## config.mk

```make
export PLATFORM = asap7
export DESIGN_NAME = ft245_sync_arbiter
export DESIGN_NICKNAME = d
export VERILOG_FILES = /design/src/rtl/ft245_pkg.sv /design/src/rtl/ft245_burst_ctr.sv /design/src/rtl/ft245_sync_arbiter.sv
export SDC_FILE = /design/constraint.sdc
export NUM_CORES = 1
export LEC_CHECK = 0
export BUFFER_PORTS_ARGS = -buffer_cell BUFx4_ASAP7_75t_R
export CAP_MARGIN = 20
export CORE_MARGIN = 2
export CORE_UTILIZATION = 25
export CORNER = BC
export DETAILED_ROUTE_END_ITERATION = 16
export HOLD_SLACK_MARGIN = 2.0
export PLACE_DENSITY = 0.52
export SYNTH_ARGS = -nofsm -noshare
export SYNTH_HDL_FRONTEND = slang
export SYNTH_SLANG_ARGS = --single-unit
```

## constraint.sdc

```tcl
# times in ps, capacitances in fF
create_clock -name clk_i -period 570 [get_ports clk_i]
set_input_delay 114 -clock clk_i [delete_from_list [all_inputs] [get_ports clk_i]]
set_output_delay 114 -clock clk_i [all_outputs]
set_load 3 [all_outputs]
```

## src/rtl/ft245_pkg.sv

```systemverilog
// Shared types and constants for the FT245 synchronous FIFO bus arbiter.
// Holds the controller state encoding, the fairness direction tags and default sizing.
package ft245_pkg;

   typedef enum logic [2:0] {
      IDLE  = 3'd0,
      RX_OE = 3'd1,
      RX_RD = 3'd2,
      TX_WR = 3'd3,
      TURN  = 3'd4
   } ft245_state_e;

   // Direction tags remembered in last_served; the opposite one wins a tie.
   localparam logic DIR_RX = 1'b0;
   localparam logic DIR_TX = 1'b1;

   localparam int unsigned MAX_BURST_DEF = 512;
   localparam int unsigned BCNT_W_DEF    = 16;

endpackage

```

## src/rtl/ft245_burst_ctr.sv

```systemverilog
// Per-burst byte counter: cleared between bursts, bumped on each transfer,
// flags the cycle whose transfer is the last one a burst may carry.
module ft245_burst_ctr
   import ft245_pkg::*;
#(
   parameter int unsigned MAX_BURST = MAX_BURST_DEF,
   parameter int unsigned BCNT_W    = BCNT_W_DEF
) (
   input  logic clk_i,
   input  logic rst_i,
   input  logic clr_i,
   input  logic inc_i,
   output logic tc_o
);

   localparam logic [BCNT_W-1:0] TC_VAL = BCNT_W'(MAX_BURST - 1);

   logic [BCNT_W-1:0] cnt_q;
   logic [BCNT_W-1:0] cnt_d;

   always_comb begin
      cnt_d = cnt_q;
      if (clr_i) begin
         cnt_d = '0;
      end else if (inc_i) begin
         cnt_d = cnt_q + BCNT_W'(1);
      end
   end

   always_ff @(posedge clk_i) begin
      if (rst_i) begin
         cnt_q <= '0;
      end else begin
         cnt_q <= cnt_d;
      end
   end

   assign tc_o = (cnt_q == TC_VAL);

endmodule

```

## src/rtl/ft245_sync_arbiter.sv

```systemverilog
// FT2232H FT245 synchronous-FIFO bus controller: arbitrates the shared ADBUS
// between host->FPGA reads and FPGA->host writes with bounded, alternating bursts.
module ft245_sync_arbiter
   import ft245_pkg::*;
#(
   parameter int unsigned MAX_BURST = MAX_BURST_DEF,
   parameter int unsigned BCNT_W    = BCNT_W_DEF
) (
   input  logic       clk_i,
   input  logic       rst_i,
   input  logic       en_i,
   input  logic       rxf_n_i,
   input  logic       txe_n_i,
   output logic       rd_n_o,
   output logic       wr_n_o,
   output logic       oe_n_o,
   input  logic [7:0] data_i,
   output logic [7:0] data_o,
   output logic       data_oe_o,
   input  logic [7:0] tx_data_i,
   input  logic       tx_empty_i,
   output logic       tx_rd_o,
   output logic [7:0] rx_data_o,
   input  logic       rx_full_i,
   output logic       rx_wr_o,
   output logic       busy_o
);

   ft245_state_e state_q, state_d;
   logic         last_q, last_d;
   logic         oe_n_q, oe_n_d;
   logic         data_oe_q, data_oe_d;
   logic         busy_q, busy_d;

   logic rx_pend, tx_pend;
   logic rx_xfer, tx_xfer;
   logic cnt_tc;

   assign rx_pend = !rxf_n_i && !rx_full_i;
   assign tx_pend = !txe_n_i && !tx_empty_i;

   // A reset cycle never moves a byte, so nothing is popped or pushed half-way.
   assign rx_xfer = (state_q == RX_RD) && rx_pend && !rst_i;
   assign tx_xfer = (state_q == TX_WR) && tx_pend && !rst_i;

   ft245_burst_ctr #(
      .MAX_BURST (MAX_BURST),
      .BCNT_W    (BCNT_W)
   ) u_burst_ctr (
      .clk_i (clk_i),
      .rst_i (rst_i),
      .clr_i (state_q == IDLE),
      .inc_i (rx_xfer || tx_xfer),
      .tc_o  (cnt_tc)
   );

   always_comb begin
      state_d = state_q;
      last_d  = last_q;
      unique case (state_q)
         IDLE: begin
            if (en_i) begin
               if (rx_pend && (!tx_pend || (last_q == DIR_TX))) begin
                  state_d = RX_OE;
               end else if (tx_pend) begin
                  state_d = TX_WR;
               end
            end
         end
         RX_OE: state_d = RX_RD;
         RX_RD: begin
            if (!rx_pend || !en_i || (rx_xfer && cnt_tc)) begin
               state_d = TURN;
               last_d  = DIR_RX;
            end
         end
         TX_WR: begin
            if (!tx_pend || !en_i || (tx_xfer && cnt_tc)) begin
               state_d = TURN;
               last_d  = DIR_TX;
            end
         end
         TURN:    state_d = IDLE;
         default: state_d = IDLE;
      endcase

      // Bus-direction outputs follow the state being entered, so they are glitch-free flops.
      oe_n_d    = !((state_d == RX_OE) || (state_d == RX_RD));
      data_oe_d = (state_d == TX_WR);
      busy_d    = (state_d != IDLE);
   end

   always_ff @(posedge clk_i) begin
      if (rst_i) begin
         state_q   <= IDLE;
         last_q    <= DIR_TX;
         oe_n_q    <= 1'b1;
         data_oe_q <= 1'b0;
         busy_q    <= 1'b0;
      end else begin
         state_q   <= state_d;
         last_q    <= last_d;
         oe_n_q    <= oe_n_d;
         data_oe_q <= data_oe_d;
         busy_q    <= busy_d;
      end
   end

   assign oe_n_o    = oe_n_q;
   assign data_oe_o = data_oe_q;
   assign busy_o    = busy_q;

   // Strobes track the live flags so a flag drop stops the byte in the same cycle.
   assign rd_n_o    = !rx_xfer;
   assign rx_wr_o   = rx_xfer;
   assign wr_n_o    = !tx_xfer;
   assign tx_rd_o   = tx_xfer;
   assign rx_data_o = data_i;
   assign data_o    = tx_data_i;

endmodule

```

Word-level counts from Yosys, hierarchy flattened
Cells that the tools add are included.
{"block": "word_totals", "reg_bits": 23, "input_bits": 23, "out_inout_bits": 23, "elab_cells": 57}
{"block": "classes", "add_sub_neg": 1, "n_eq_ne": 9, "muxes": 9, "n_reduce_logical": 32}
{"op": "$add A16 B1 Y16 const B", "count": 1}
{"op": "$eq A16 B9 Y1 const B", "count": 1}
{"op": "$mux W3", "count": 5}
{"op": "$eq A3 B2 Y1 const B", "count": 4}
{"op": "$pmux W3 S4", "count": 1}
{"op": "$logic_not A1 Y1", "count": 11}
{"op": "$logic_and A1 B1 Y1", "count": 9}
{"op": "$logic_or A1 B1 Y1", "count": 7}
{"op": "$eq A3 B1 Y1 const B", "count": 2}
{"op": "$ne A2 B1 Y1 const B", "count": 2}
{"op": "$logic_not A3 Y1", "count": 1}
{"op": "$reduce_and A3 Y1", "count": 1}
{"op": "$reduce_bool A3 Y1", "count": 1}
{"op": "$mux W1", "count": 2}
{"op": "$pmux W1 S2", "count": 1}
{"op": "$reduce_bool A2 Y1", "count": 1}
{"op": "$reduce_or A2 Y1", "count": 1}

Depth between registers and ports, before layout
Gate-level depths: netlist of the first run.
{"block": "depth", "depth_word": 11, "mapped_depth": 8, "ltp_nobuf": 6}

Cells and area by module
Synthesis of the first run repeated with hierarchy kept, for this count alone.
{"block": "hier_totals", "hier_cells": 158, "area_unflattened_um2": 19.187}
{"mod": "ft245_burst_ctr", "n_inst": 1, "cells_each": 89, "area_each_um2": 11.708, "seq_area_each_um2": 4.666}
{"mod": "ft245_sync_arbiter", "n_inst": 1, "cells_each": 69, "area_each_um2": 7.480, "seq_area_each_um2": 2.041}

Worst setup path after synthesis of the first run
OpenSTA, ideal clock, no wires.
{"block": "synth_timing", "path_type": "input -> output", "start": "input port tx_empty_i", "end": "output port tx_rd_o", "arrival_time_ps": 192.0, "required_ps": 456.0, "path_slack_ps": 264.0, "cell_stages": 4, "n_path_buf": 1, "path_cell_list": "OR3x1 -> OR4x1 -> BUFx6f -> INVx1"}
{"block": "synth_between", "elab_chain_len": 4}
{"item": "from (decl)", "line": "ft245_sync_arbiter.sv:21", "rtl": "input logic tx_empty_i,"}
{"item": "$logic_not A1 Y1", "line": "ft245_sync_arbiter.sv:40", "rtl": "assign tx_pend = !txe_n_i && !tx_empty_i;"}
{"item": "$logic_and A1 B1 Y1", "line": "ft245_sync_arbiter.sv:40"}
{"item": "$logic_and A1 B1 Y1 (2 in series)", "line": "ft245_sync_arbiter.sv:44", "rtl": "assign tx_xfer = (state_q == TX_WR) && tx_pend && !rst_i;"}
{"item": "to (decl)", "line": "ft245_sync_arbiter.sv:22", "rtl": "output logic tx_rd_o,"}
No other way between the ends.

Worst setup path in the final report of the first run
Ends and elaborated chain as after synthesis.

==> flow_summary_export.csv, run 1 <==
group,metric,value,unit
final_layout,drive_above_1_share,35.04,%
floorplanning,rows,30,
worst_setup_path,critPathKind,"input pin to output pin",
worst_setup_path,r2r_end,"u_burst_ctr.cnt_q[11]$_SDFFE_PP0P_",
floorplanning,dieArea,155.2,sq um
timing,fin_crit_sh,58.65,%
synth,syn_inst,142,
power,cellPowerDensity,5232,mW/mm^2
clock_network,clockBufferDepth,2,
clock_network,cts_sinks,23,
final_layout,nets,161,
floorplanning,pin_count,46,
global_route,grt_first_pass_wirelength,471,um
worst_setup_path,crit_fanout,5,
worst_setup_path,slowest_stage,"OR4x1",
timing,tns,0,ps
clock_network,cts_max_level,1,
worst_setup_path,path_common_cell,"BUFx4",
final_layout,area_growth,8.556,%
global_route,grt_max_degree,17,
floorplanning,die_x,12.46,um
worst_setup_path,cp.arrival,220,ps
placed_design,io_buffer_count,13,
synth,syn_area_per_cell,0.1260,sq um
synth,synth.ff_latch_count,23,
placed_design,routabilityCongestion,0.5191,
synth,ys_seq_area_share,37.49,%
timing,hold_violations,0,
worst_setup_path,r2r-start,"state_q[0]$_SDFF_PP0_",
worst_setup_path,crit_buf_inv,3,
power,leakage,11.92,nW
clock_network,cts_buffers,3,
drt,dr.pass1.iters,2,
placed_design,placed_cells,193,
worst_setup_path,cp_top_family,"simple AND/OR/NAND/NOR gates",
worst_setup_path,worst_setup_path_end_kind,"output pin",
placed_design,hpwl,229,um
run,drv_cap,0,
timing,worst_hold_slack,47.10,ps
worst_setup_path,critical_path_required,456,ps
timing,rsz0062_at_grt,"false",
drt,ant_nets,0,
worst_setup_path,rrSetupSlack,333,ps
timing,max_freq,2.991,GHz
hold_path,min_path_type,"flop to flop",
floorplanning,die_y,12.46,um
hold_path,hold_start,"u_burst_ctr.cnt_q[3]$_SDFFE_PP0P_",
floorplanning,core_area,67.80,sq um
timing,worstMarginPinSlew,44.13,ps
outcome,outcome,"finished, final reports clean",
drt,drc,0,
worst_setup_path,cp-start-kind,"input pin",
global_route,grt_pass1_vias,1061,
global_route,overflow,0,
clock_network,cts_setup_buffers,0,
timing,fin_crit,334.3,ps
synth,syn_area,17.89,sq um
clock_network,cts_resized,0,
clock_network,root_buffer,"BUFx2",
timing,maxSlewHeadroom,86.21,%
drt,routed_wl,276,um
clock_network,cts_tree,"done",
hold_path,whs_endpoint,"u_burst_ctr.cnt_q[3]$_SDFFE_PP0P_",
clock_network,clkLatencyLatePin,35,ps
power,vdd_drop_max,0.8809,mV
worst_setup_path,path_cells,"BUFx4 > OR3x1 > OR4x1 > INVx1 > BUFx4",
worst_setup_path,cpPeakStageDelay,36,ps
timing,finClkSkew,2.897,ps
clock_network,hold_buffers,0,
hold_path,holdPathStages,2,
synth,ys_types,27,
final_layout,layoutNonFillerInstCount,197,
synth,syn_nets,165,
global_route,grt_usage,2.309,%
worst_setup_path,reg2regPathDepth,6,
drt,vias,1086,
timing,slew_viol_final,0,
timing,setup_viol,0,
drt,wl_per_cell,1.401,um
final_layout,insertedDiodeCount,0,
clock_network,clk_pin_slew,27,ps
drt,viasPerCell,5.513,
drt,drt_iter0_markers,32,
floorplanning,initial_core_util,26.39,%
synth,yosysWarnings,1,
[worst min-delay path, cell delays in order (launching register included)]
cell,delay [ps]
DFFHQNx1,42
OAI21x1,6
AND3x1,12
[registers in the layout, indices dropped and copies added, names as in the netlist]
name,flops
u_burst_ctr.cnt_q,16
busy_o,1
last_q,1
data_oe_o,1
oe_n_o,1
state_q,3
[cell usage in the layout, fill, tap and decap left out, types with 4 or more instances in the layout]
cell / Yosys / final
NAND2x1: 7 / 7
AND2x2: 8 / 8
AND3x1: 13 / 13
OR3x1: 7 / 7
INVx1: 13 / 13
NOR2x1: 4 / 4
DFFHQNx1: 23 / 23
BUFx4: 0 / 13
BUFx2: 18 / 4
OR4x2: 4 / 4
OAI21x1: 8 / 8
XOR2x2: 5 / 5
[routing by layer]
| metal | up-vias | wire length (um) | track usage [%] |
|---|---|---|---|
| M2 | 545 | 105 | 4.774 |
| M5 | 4 | 9 | 0.8536 |
| M6 | 0 | 0 | 0.08081 |
| M3 | 49 | 126 | 4.096 |
| M7 | - | 0 | 0 |
| M1 | 457 | - | - |
| M4 | 31 | 34 | 1.614 |
[worst max-delay path by stage]
stage | from | end | slack (ps) | cells past startpoint
after global placement | tx_empty_i | tx_rd_o | 238 | 5
after floorplan | tx_empty_i | tx_rd_o | 264 | 4
after global routing | tx_empty_i | tx_rd_o | 231 | 5
final | tx_empty_i | tx_rd_o | 236 | 5
after detailed placement | tx_empty_i | tx_rd_o | 236 | 5
after CTS | tx_empty_i | tx_rd_o | 236 | 5
[cell type report]
cell class / instances / area (sq um)
multi-input cells: 84 / 8.777
repair buffers: 13 / 1.327
inverters: 13 / 0.5686
well taps: 60 / 1.750
fillers: 309 / 48.38
clock buffers: 4 / 0.2916
flip-flops and latches: 23 / 6.707
[stage by stage]
stage / setup WS, ps / utilization (%) / power, mW / instance area (sq um)
2_1_floorplan: 264.0 / - / 0.07834 / 17.89
3_3_place_gp: 238.1 / 28.22 / 0.07707 / 19.13
3_5_place_dp: 235.7 / 28.22 / 0.07713 / 19.13
4_1_cts: 235.5 / 28.65 / 0.1026 / 19.42
5_1_grt: 231.0 / 28.65 / 0.1047 / 19.42
6_report: 235.7 / 28.65 / 0.1016 / 19.42
[synthesized netlist by cell type, drive strengths merged]
master  number  area share, %
NOR2         4            2.0
BUF         22             10
AND4         2            1.1
OA211        2            1.3
INV         13            3.2
AND2         8            3.9
XNOR2        1           0.90
OAI21        8            5.2
OA21         3            1.7
AO21         2            1.1
AOI211       1           0.98
AND5         1           0.65
AND3        15            7.5
OR5          3            2.0
OR2          2           0.98
OR3         10            5.6
DFFHQN      23             37
NAND2        7            3.4
OR4          7            4.3
XOR2         5            4.5
AOI21        3            2.0
[report_power, final]
| group | total (mW) | switching, mW | internal (mW) |
|---|---|---|---|
| sequential | 0.0628 | 0.000836 | 0.0620 |
| combinational | 0.0117 | 0.00593 | 0.00579 |
| clock | 0.0270 | 0.0176 | 0.00943 |
| total | 0.102 | 0.0244 | 0.0772 |
[kinds of logic after synthesis]
logic type | after synthesis | synth area share, %
flops | 23 | 37.49
simple gates | 59 | 31.46
buf+inv | 35 | 13.45
compound gates | 19 | 12.22
xor+xnor | 6 | 5.379
Note: power is estimated with default switching activity, not from simulation.
==> run 2, diff against run 1 <==
==> constraint.sdc (replaced) <==
# times in ps, capacitances in fF
create_clock -name clk_i -period 310 [get_ports clk_i]
set_input_delay 62 -clock clk_i [delete_from_list [all_inputs] [get_ports clk_i]]
set_output_delay 62 -clock clk_i [all_outputs]
set_load 3 [all_outputs]
==> run 2 against run 1 <==
Against the previous run:
- sequential power grew 85%
- via count grew 3.2%
- final area is the same
- core utilization is the same
- die area is the same
- global-route usage grew 0.086 points
- critical path depth shrank 1
- power grew 85%
- routed wire length grew 4.3%
- clock skew shrank 0.12 ps
- combinational power grew 85%
- largest power group unchanged
==> flow_summary_export.csv, run 2 (same netlist as run 1, synthesis figures left out) <==
group,metric,value,unit
final_layout,fill_cells,303,
timing,fin_crit,243.3,ps
timing,slew_viol_final,0,
floorplanning,die_x,12.46,um
worst_setup_path,worst_setup_path_end_kind,"output pin",
timing,max_freq,4.110,GHz
timing,maxSlewHeadroom,85.86,%
clock_network,cts_tree,"done",
timing,fin_crit_sh,78.48,%
timing,rsz0062_at_grt,"false",
floorplanning,rows,30,
drt,routed_wl,288,um
hold_path,min_path_type,"input pin to flop",
power,leakage,11.92,nW
clock_network,cts_sinks,23,
worst_setup_path,crit_start,"state_q[0]$_SDFF_PP0_",
clock_network,hold_buffers,0,
final_layout,regMostFlops,"u_burst_ctr.cnt_q",
drt,dr.pass1.iters,2,
final_layout,layout.area.seq,6.707,sq um
floorplanning,die_y,12.46,um
drt,drc,0,
worst_setup_path,r2r-start,"state_q[0]$_SDFF_PP0_",
clock_network,cts_setup_buffers,0,
global_route,grt_max_degree,17,
floorplanning,pin_count,46,
placed_design,hpwl,227.9,um
timing,worstMarginPinSlew,45.25,ps
global_route,grt_pass1_vias,1073,
worst_setup_path,crit_fanout,5,
clock_network,cts_resized,0,
worst_setup_path,r2r_end,"u_burst_ctr.cnt_q[11]$_SDFFE_PP0P_",
floorplanning,initial_core_util,26.39,%
final_layout,nets,161,
drt,m4WireLength,35,um
floorplanning,dieArea,155.2,sq um
final_layout,largest_reg_flops,16,
global_route,grt_usage,2.394,%
placed_design,io_buffer_count,13,
placed_design,dp_slack,42.32,ps
worst_setup_path,critPathKind,"flop to output pin",
final_layout,area_growth,8.556,%
drt,ant_nets,0,
global_route,grt_first_pass_wirelength,478,um
final_layout,multi_input_area,8.777,sq um
clock_network,cts_buffers,3,
worst_setup_path,reg2regPathDepth,6,
timing,hold_violations,0,
worst_setup_path,cp-start-kind,"flop",
final_layout,drive_above_1_share,35.04,%
placed_design,routabilityCongestion,0.5145,
final_layout,final_common_cell,"DFFHQNx1",
drt,m2_length,111,um
final_layout,insertedDiodeCount,0,
global_route,overflow,0,
clock_network,root_buffer,"BUFx2",
timing,tns,0,ps
drt,m3RoutedLength,131,um
power,vdd_drop_max,1.642,mV
timing,setup_viol,0,
power,cellPowerDensity,9655,mW/mm^2
worst_setup_path,critPathCapture,"tx_rd_o",
placed_design,postPlaceCellArea,19.13,sq um
outcome,outcome,"finished, final reports clean",
clock_network,cts_max_level,1,
final_layout,reg_top3,"u_burst_ctr.cnt_q x16, state_q x3",
clock_network,clkLatencyLatePin,35,ps
drt,vias,1121,
worst_setup_path,rrSetupSlack,73,ps
floorplanning,core_area,67.80,sq um
drt,drt_iter0_markers,19,
clock_network,clockBufferDepth,2,
worst_setup_path,critical_path_required,248,ps
drt,viasPerCell,5.690,
timing,worst_hold_slack,38.97,ps
final_layout,final_cell_mix,"23 x DFFHQNx1, 13 x INVx1, 13 x AND3x1, 13 x BUFx4",
timing,finClkSkew,2.773,ps
power,power,0.1875,mW
run,drv_cap,0,
clock_network,clk_pin_slew,27,ps
worst_setup_path,cp.arrival,181,ps
drt,wl_per_cell,1.462,um
final_layout,stdcell_area,19.42,sq um
timing,layout_setup_ws,66.71,ps
run 2: how the worst min path moves through the flow:
stage,from,endpoint,slack [ps],cells after the start
6_report,rst_i,state_q[1]$_SDFF_PP0_,39,2
5_1_grt,rst_i,state_q[1]$_SDFF_PP0_,38,2
3_5_place_dp,u_burst_ctr.cnt_q[3]$_SDFFE_PP0P_,u_burst_ctr.cnt_q[3]$_SDFFE_PP0P_,46,2
2_1_floorplan,last_q$_SDFFE_PP1P_,last_q$_SDFFE_PP1P_,44,3
3_3_place_gp,last_q$_SDFFE_PP1P_,last_q$_SDFFE_PP1P_,46,3
4_1_cts,rst_i,state_q[1]$_SDFF_PP0_,39,2
run 2: metrics by stage:
step	util, %	cells
3_5_place_dp	28.22	193
5_1_grt	28.65	197
6_report	28.65	197
4_1_cts	28.65	197
2_1_floorplan	-	142
3_3_place_gp	28.22	193
run 2: area by class of cell:
class / count / area share [%]
clock buffers: 4 / 1.501
inverters: 13 / 2.928
repair buffers: 13 / 6.832
multi-input cells: 84 / 45.20
flip-flops and latches: 23 / 34.53
well taps: 60 / 9.009
run 2: metal layers:
metal  up-vias  part of all wire [%]  global-route usage (%)
M6           0                     0                 0.08081
M1         457                     -                       -
M2         574                    39                   4.956
M5           8                   2.8                  0.8269
M7           -                     0                       0
M3          54                    45                   4.196
M4          28                    12                   1.796
run 2: worst max-delay path, stage by stage, from the launching register on:
cell      delay (ps)
DFFHQNx1          52
OR3x1             28
OR4x1             36
INVx1              9
BUFx4             20
run 2: where the power goes:
part	switching [mW]	leakage [nW]	total, mW	internal, mW
logic	0.0110	8.03	0.0217	0.0107
clock network	0.0330	0.174	0.0503	0.0173
registers	0.00152	3.72	0.116	0.114
total	0.0455	11.9	0.187	0.142
==> run 3, diff against run 2 <==
--- a/config.mk
+++ b/config.mk
@@ -5,6 +5,7 @@
 export SDC_FILE = /design/constraint.sdc
 export NUM_CORES = 1
 export LEC_CHECK = 0
+export ABC_AREA = 1
 export BUFFER_PORTS_ARGS = -buffer_cell BUFx4_ASAP7_75t_R
 export CAP_MARGIN = 20
 export CORE_MARGIN = 2
==> constraint.sdc (replaced) <==
# times in ps, capacitances in fF
create_clock -name clk_i -period 200 [get_ports clk_i]
set_input_delay 40 -clock clk_i [delete_from_list [all_inputs] [get_ports clk_i]]
set_output_delay 40 -clock clk_i [all_outputs]
set_load 3 [all_outputs]
==> run 3 against run 2 <==
Against the previous run:
- core utilization grew 3.5 points
- clock skew rose by 1.7 ps
- synthesized cell count increased by 31%
- combinational power up 110%
- die area rose by 14%
==> flow_summary_export.csv, run 3 <==
group,metric,value,unit
timing,rsz0062_at_grt,"true",
outcome,outcome,"finished, final reports clean",
drt,drt_iter0_markers,50,
synth,async_reset_ff_share,0,%
worst_setup_path,r2r-start,"state_q[1]$_SDFF_PP0_",
final_layout,regMostFlops,"u_burst_ctr.cnt_q",
timing,layout_setup_ws,5.962,ps
placed_design,hpwl,284.9,um
final_layout,reg_top3,"u_burst_ctr.cnt_q x16, state_q x3",
timing,worstMarginPinSlew,54.94,ps
synth,synth_top_cell_by_area,"DFFHQNx1",
worst_setup_path,cp_top_family,"flip-flops",
final_layout,fin_util,32.13,%
floorplanning,dieArea,177.4,sq um
power,vdd_drop_max,4.068,mV
global_route,overflow,0,
drt,viasPerCell,5.150,
worst_setup_path,path_cells,"AND3x4 > NAND2x2 > INVx2 > BUFx6f",
synth,synth_xor_area_share,0,%
timing,fin_crit,194.0,ps
worst_setup_path,cp-start-kind,"flop",
drt,wl_per_cell,1.266,um
worst_setup_path,crit_buf_inv,2,
hold_path,holdPathStages,3,
final_layout,nets,232,
synth,ys_types,23,
floorplanning,die_y,13.32,um
clock_network,root_buffer,"BUFx2",
worst_setup_path,r2r_end,"u_burst_ctr.cnt_q[14]$_SDFFE_PP0P_",
timing,slew_viol_final,0,
worst_setup_path,cpPeakStageDelay,55,ps
global_route,grt_max_degree,14,
floorplanning,rows,33,
run,drv_cap,0,
worst_setup_path,rrSetupSlack,8,ps
drt,ant_nets,0,
drt,dr.pass1.iters,2,
synth,syn_inst,186,
floorplanning,pin_count,46,
synth,yosys.area_share.adder,0,%
timing,fin_crit_sh,97.02,%
placed_design,io_buffer_count,13,
worst_setup_path,slowest_stage,"DFFHQNx2",
worst_setup_path,critical_path_required,160,ps
final_layout,final_common_cell,"INVx1",
clock_network,cts_max_level,1,
synth,yosysWarnings,1,
placed_design,dp_slack,5.950,ps
hold_path,whs_endpoint,"state_q[0]$_SDFF_PP0_",
synth,syn_area_per_cell,0.1168,sq um
synth,synth.ff_latch_count,23,
drt,routed_wl,347,um
synth,syn_nets,209,
power,leakage,17.52,nW
timing,maxSlewHeadroom,82.83,%
synth,yosysTopAreaCellShare,30.87,%
synth,synthFlopType,"DFFHQNx1",
timing,max_freq,5.154,GHz
final_layout,insertedDiodeCount,0,
final_layout,largest_reg_flops,16,
synth,synth_comb_area_leader,"simple AND/OR/NAND/NOR gates",
worst_setup_path,cp.arrival,154,ps
worst_setup_path,crit_fanout,5,
clock_network,cts_sinks,23,
global_route,grt_pass1_vias,1325,
power,power,0.3368,mW
clock_network,clkLatencyLatePin,38,ps
drt,drc,0,
clock_network,clk_pin_slew,30,ps
hold_path,min_path_type,"input pin to flop",
synth,ys_seq_area_share,30.87,%
floorplanning,die_x,13.32,um
hold_path,hold_start,"rst_i",
final_layout,final_cell_mix,"24 x INVx1, 23 x BUFx3, 22 x NAND2x1, 21 x DFFHQNx1, 17 x NOR2x1",
timing,hold_violations,0,
synth,yosys-top-cells-area,"DFFHQNx1 31%, NAND2x1 8.9%, AOI21x1 7.0%",
drt,vias,1411,
worst_setup_path,critPathKind,"flop to output pin",
clock_network,cts_buffers,3,
worst_setup_path,reg2regPathDepth,10,
timing,setup_viol,0,
final_layout,area_growth,21.68,%
global_route,grt_usage,2.504,%
synth,syn_area,21.72,sq um
global_route,grt_first_pass_wirelength,589,um
clock_network,clockBufferDepth,2,
clock_network,cts_tree,"done",
power,cellPowerDensity,12740,mW/mm^2
timing,finClkSkew,4.457,ps
floorplanning,core_area,82.27,sq um
placed_design,routabilityCongestion,0.5478,
synth,synth_compound_area_share,17.58,%
final_layout,drive_above_1_share,36.54,%
worst_setup_path,worst_setup_path_end_kind,"output pin",
floorplanning,initial_core_util,26.40,%
synth,synthSimpleGateAreaFrac,38.59,%
synth,yosysMostFrequentCell,"INVx1",
synth,synth_common_cells,"25 x INVx1, 23 x DFFHQNx1, 22 x NAND2x1",
## run 3: report_power, final
group	internal (mW)	switching [mW]	leakage (nW)
Clock	0.0545	0.0570	0.359
Combinational	0.0209	0.0245	13.4
Sequential	0.177	0.00245	3.81
Total	0.253	0.0839	17.5
## run 3: how the worst max path moves through the flow
stage                                              endpoint             startpoint  depth (start not counted)
after floorplan           u_burst_ctr.cnt_q[6]$_SDFFE_PP0P_  state_q[1]$_SDFF_PP0_                          7
after global placement    u_burst_ctr.cnt_q[6]$_SDFFE_PP0P_                rxf_n_i                          9
after detailed placement  u_burst_ctr.cnt_q[6]$_SDFFE_PP0P_                rxf_n_i                          9
after CTS                                           rx_wr_o  state_q[1]$_SDFF_PP0_                          5
after global routing                                rx_wr_o  state_q[1]$_SDFF_PP0_                          5
final                                               rx_wr_o  state_q[0]$_SDFF_PP0_                          4
## run 3: routing by layer
metal / global-route usage, % / wire [um]
M7: 0 / 0
M6: 0.06835 / 0
M5: 0.7260 / 9
M4: 1.418 / 31
M3: 4.489 / 157
M2: 5.601 / 148
## run 3: final cells by class
class                   count  area, sq um
clock buffers               4       0.4520
fillers                   376        55.84
inverters                  30        1.443
multi-input cells         115        12.45
flip-flops and latches     23        6.736
well taps                  66        1.925
repair buffers             36        3.426
## run 3: cells by family (layout without fill, tap and decap cells)
group,after synthesis,after routing
buf+inv,48,70
flops,23,23
simple gates,81,81
compound gates,34,34
## run 3: per-stage QoR
step                cell area, sq um  hold slack, ps  std cells  TNS (ps)
finish                         26.43           27.80        274         0
global route                   26.43           25.14        274    -3.778
CTS                            25.79           26.64        269         0
detailed placement             24.64           37.58        259         0
global placement               24.64           37.55        259         0
floorplan                      21.72           35.55        186         0
## run 3: worst reg2reg max path, stage delays in order, from the launching register on
cell,delay [ps]
DFFHQNx2,55
INVx2,10
AND3x4,20
NAND2x2,10
BUFx3,16
NAND2x2,15
INVx4,10
NOR2x2,11
NAND2x2,11
OA21x2,21
NOR2x2,7
## run 3: what timing repair did
item	CTS	global route
pin swaps	2	4
resized for setup	4	6
setup buffers	6	5
hold buffers	0	0
setup endpoints to repair	4	6
cloned	0	0
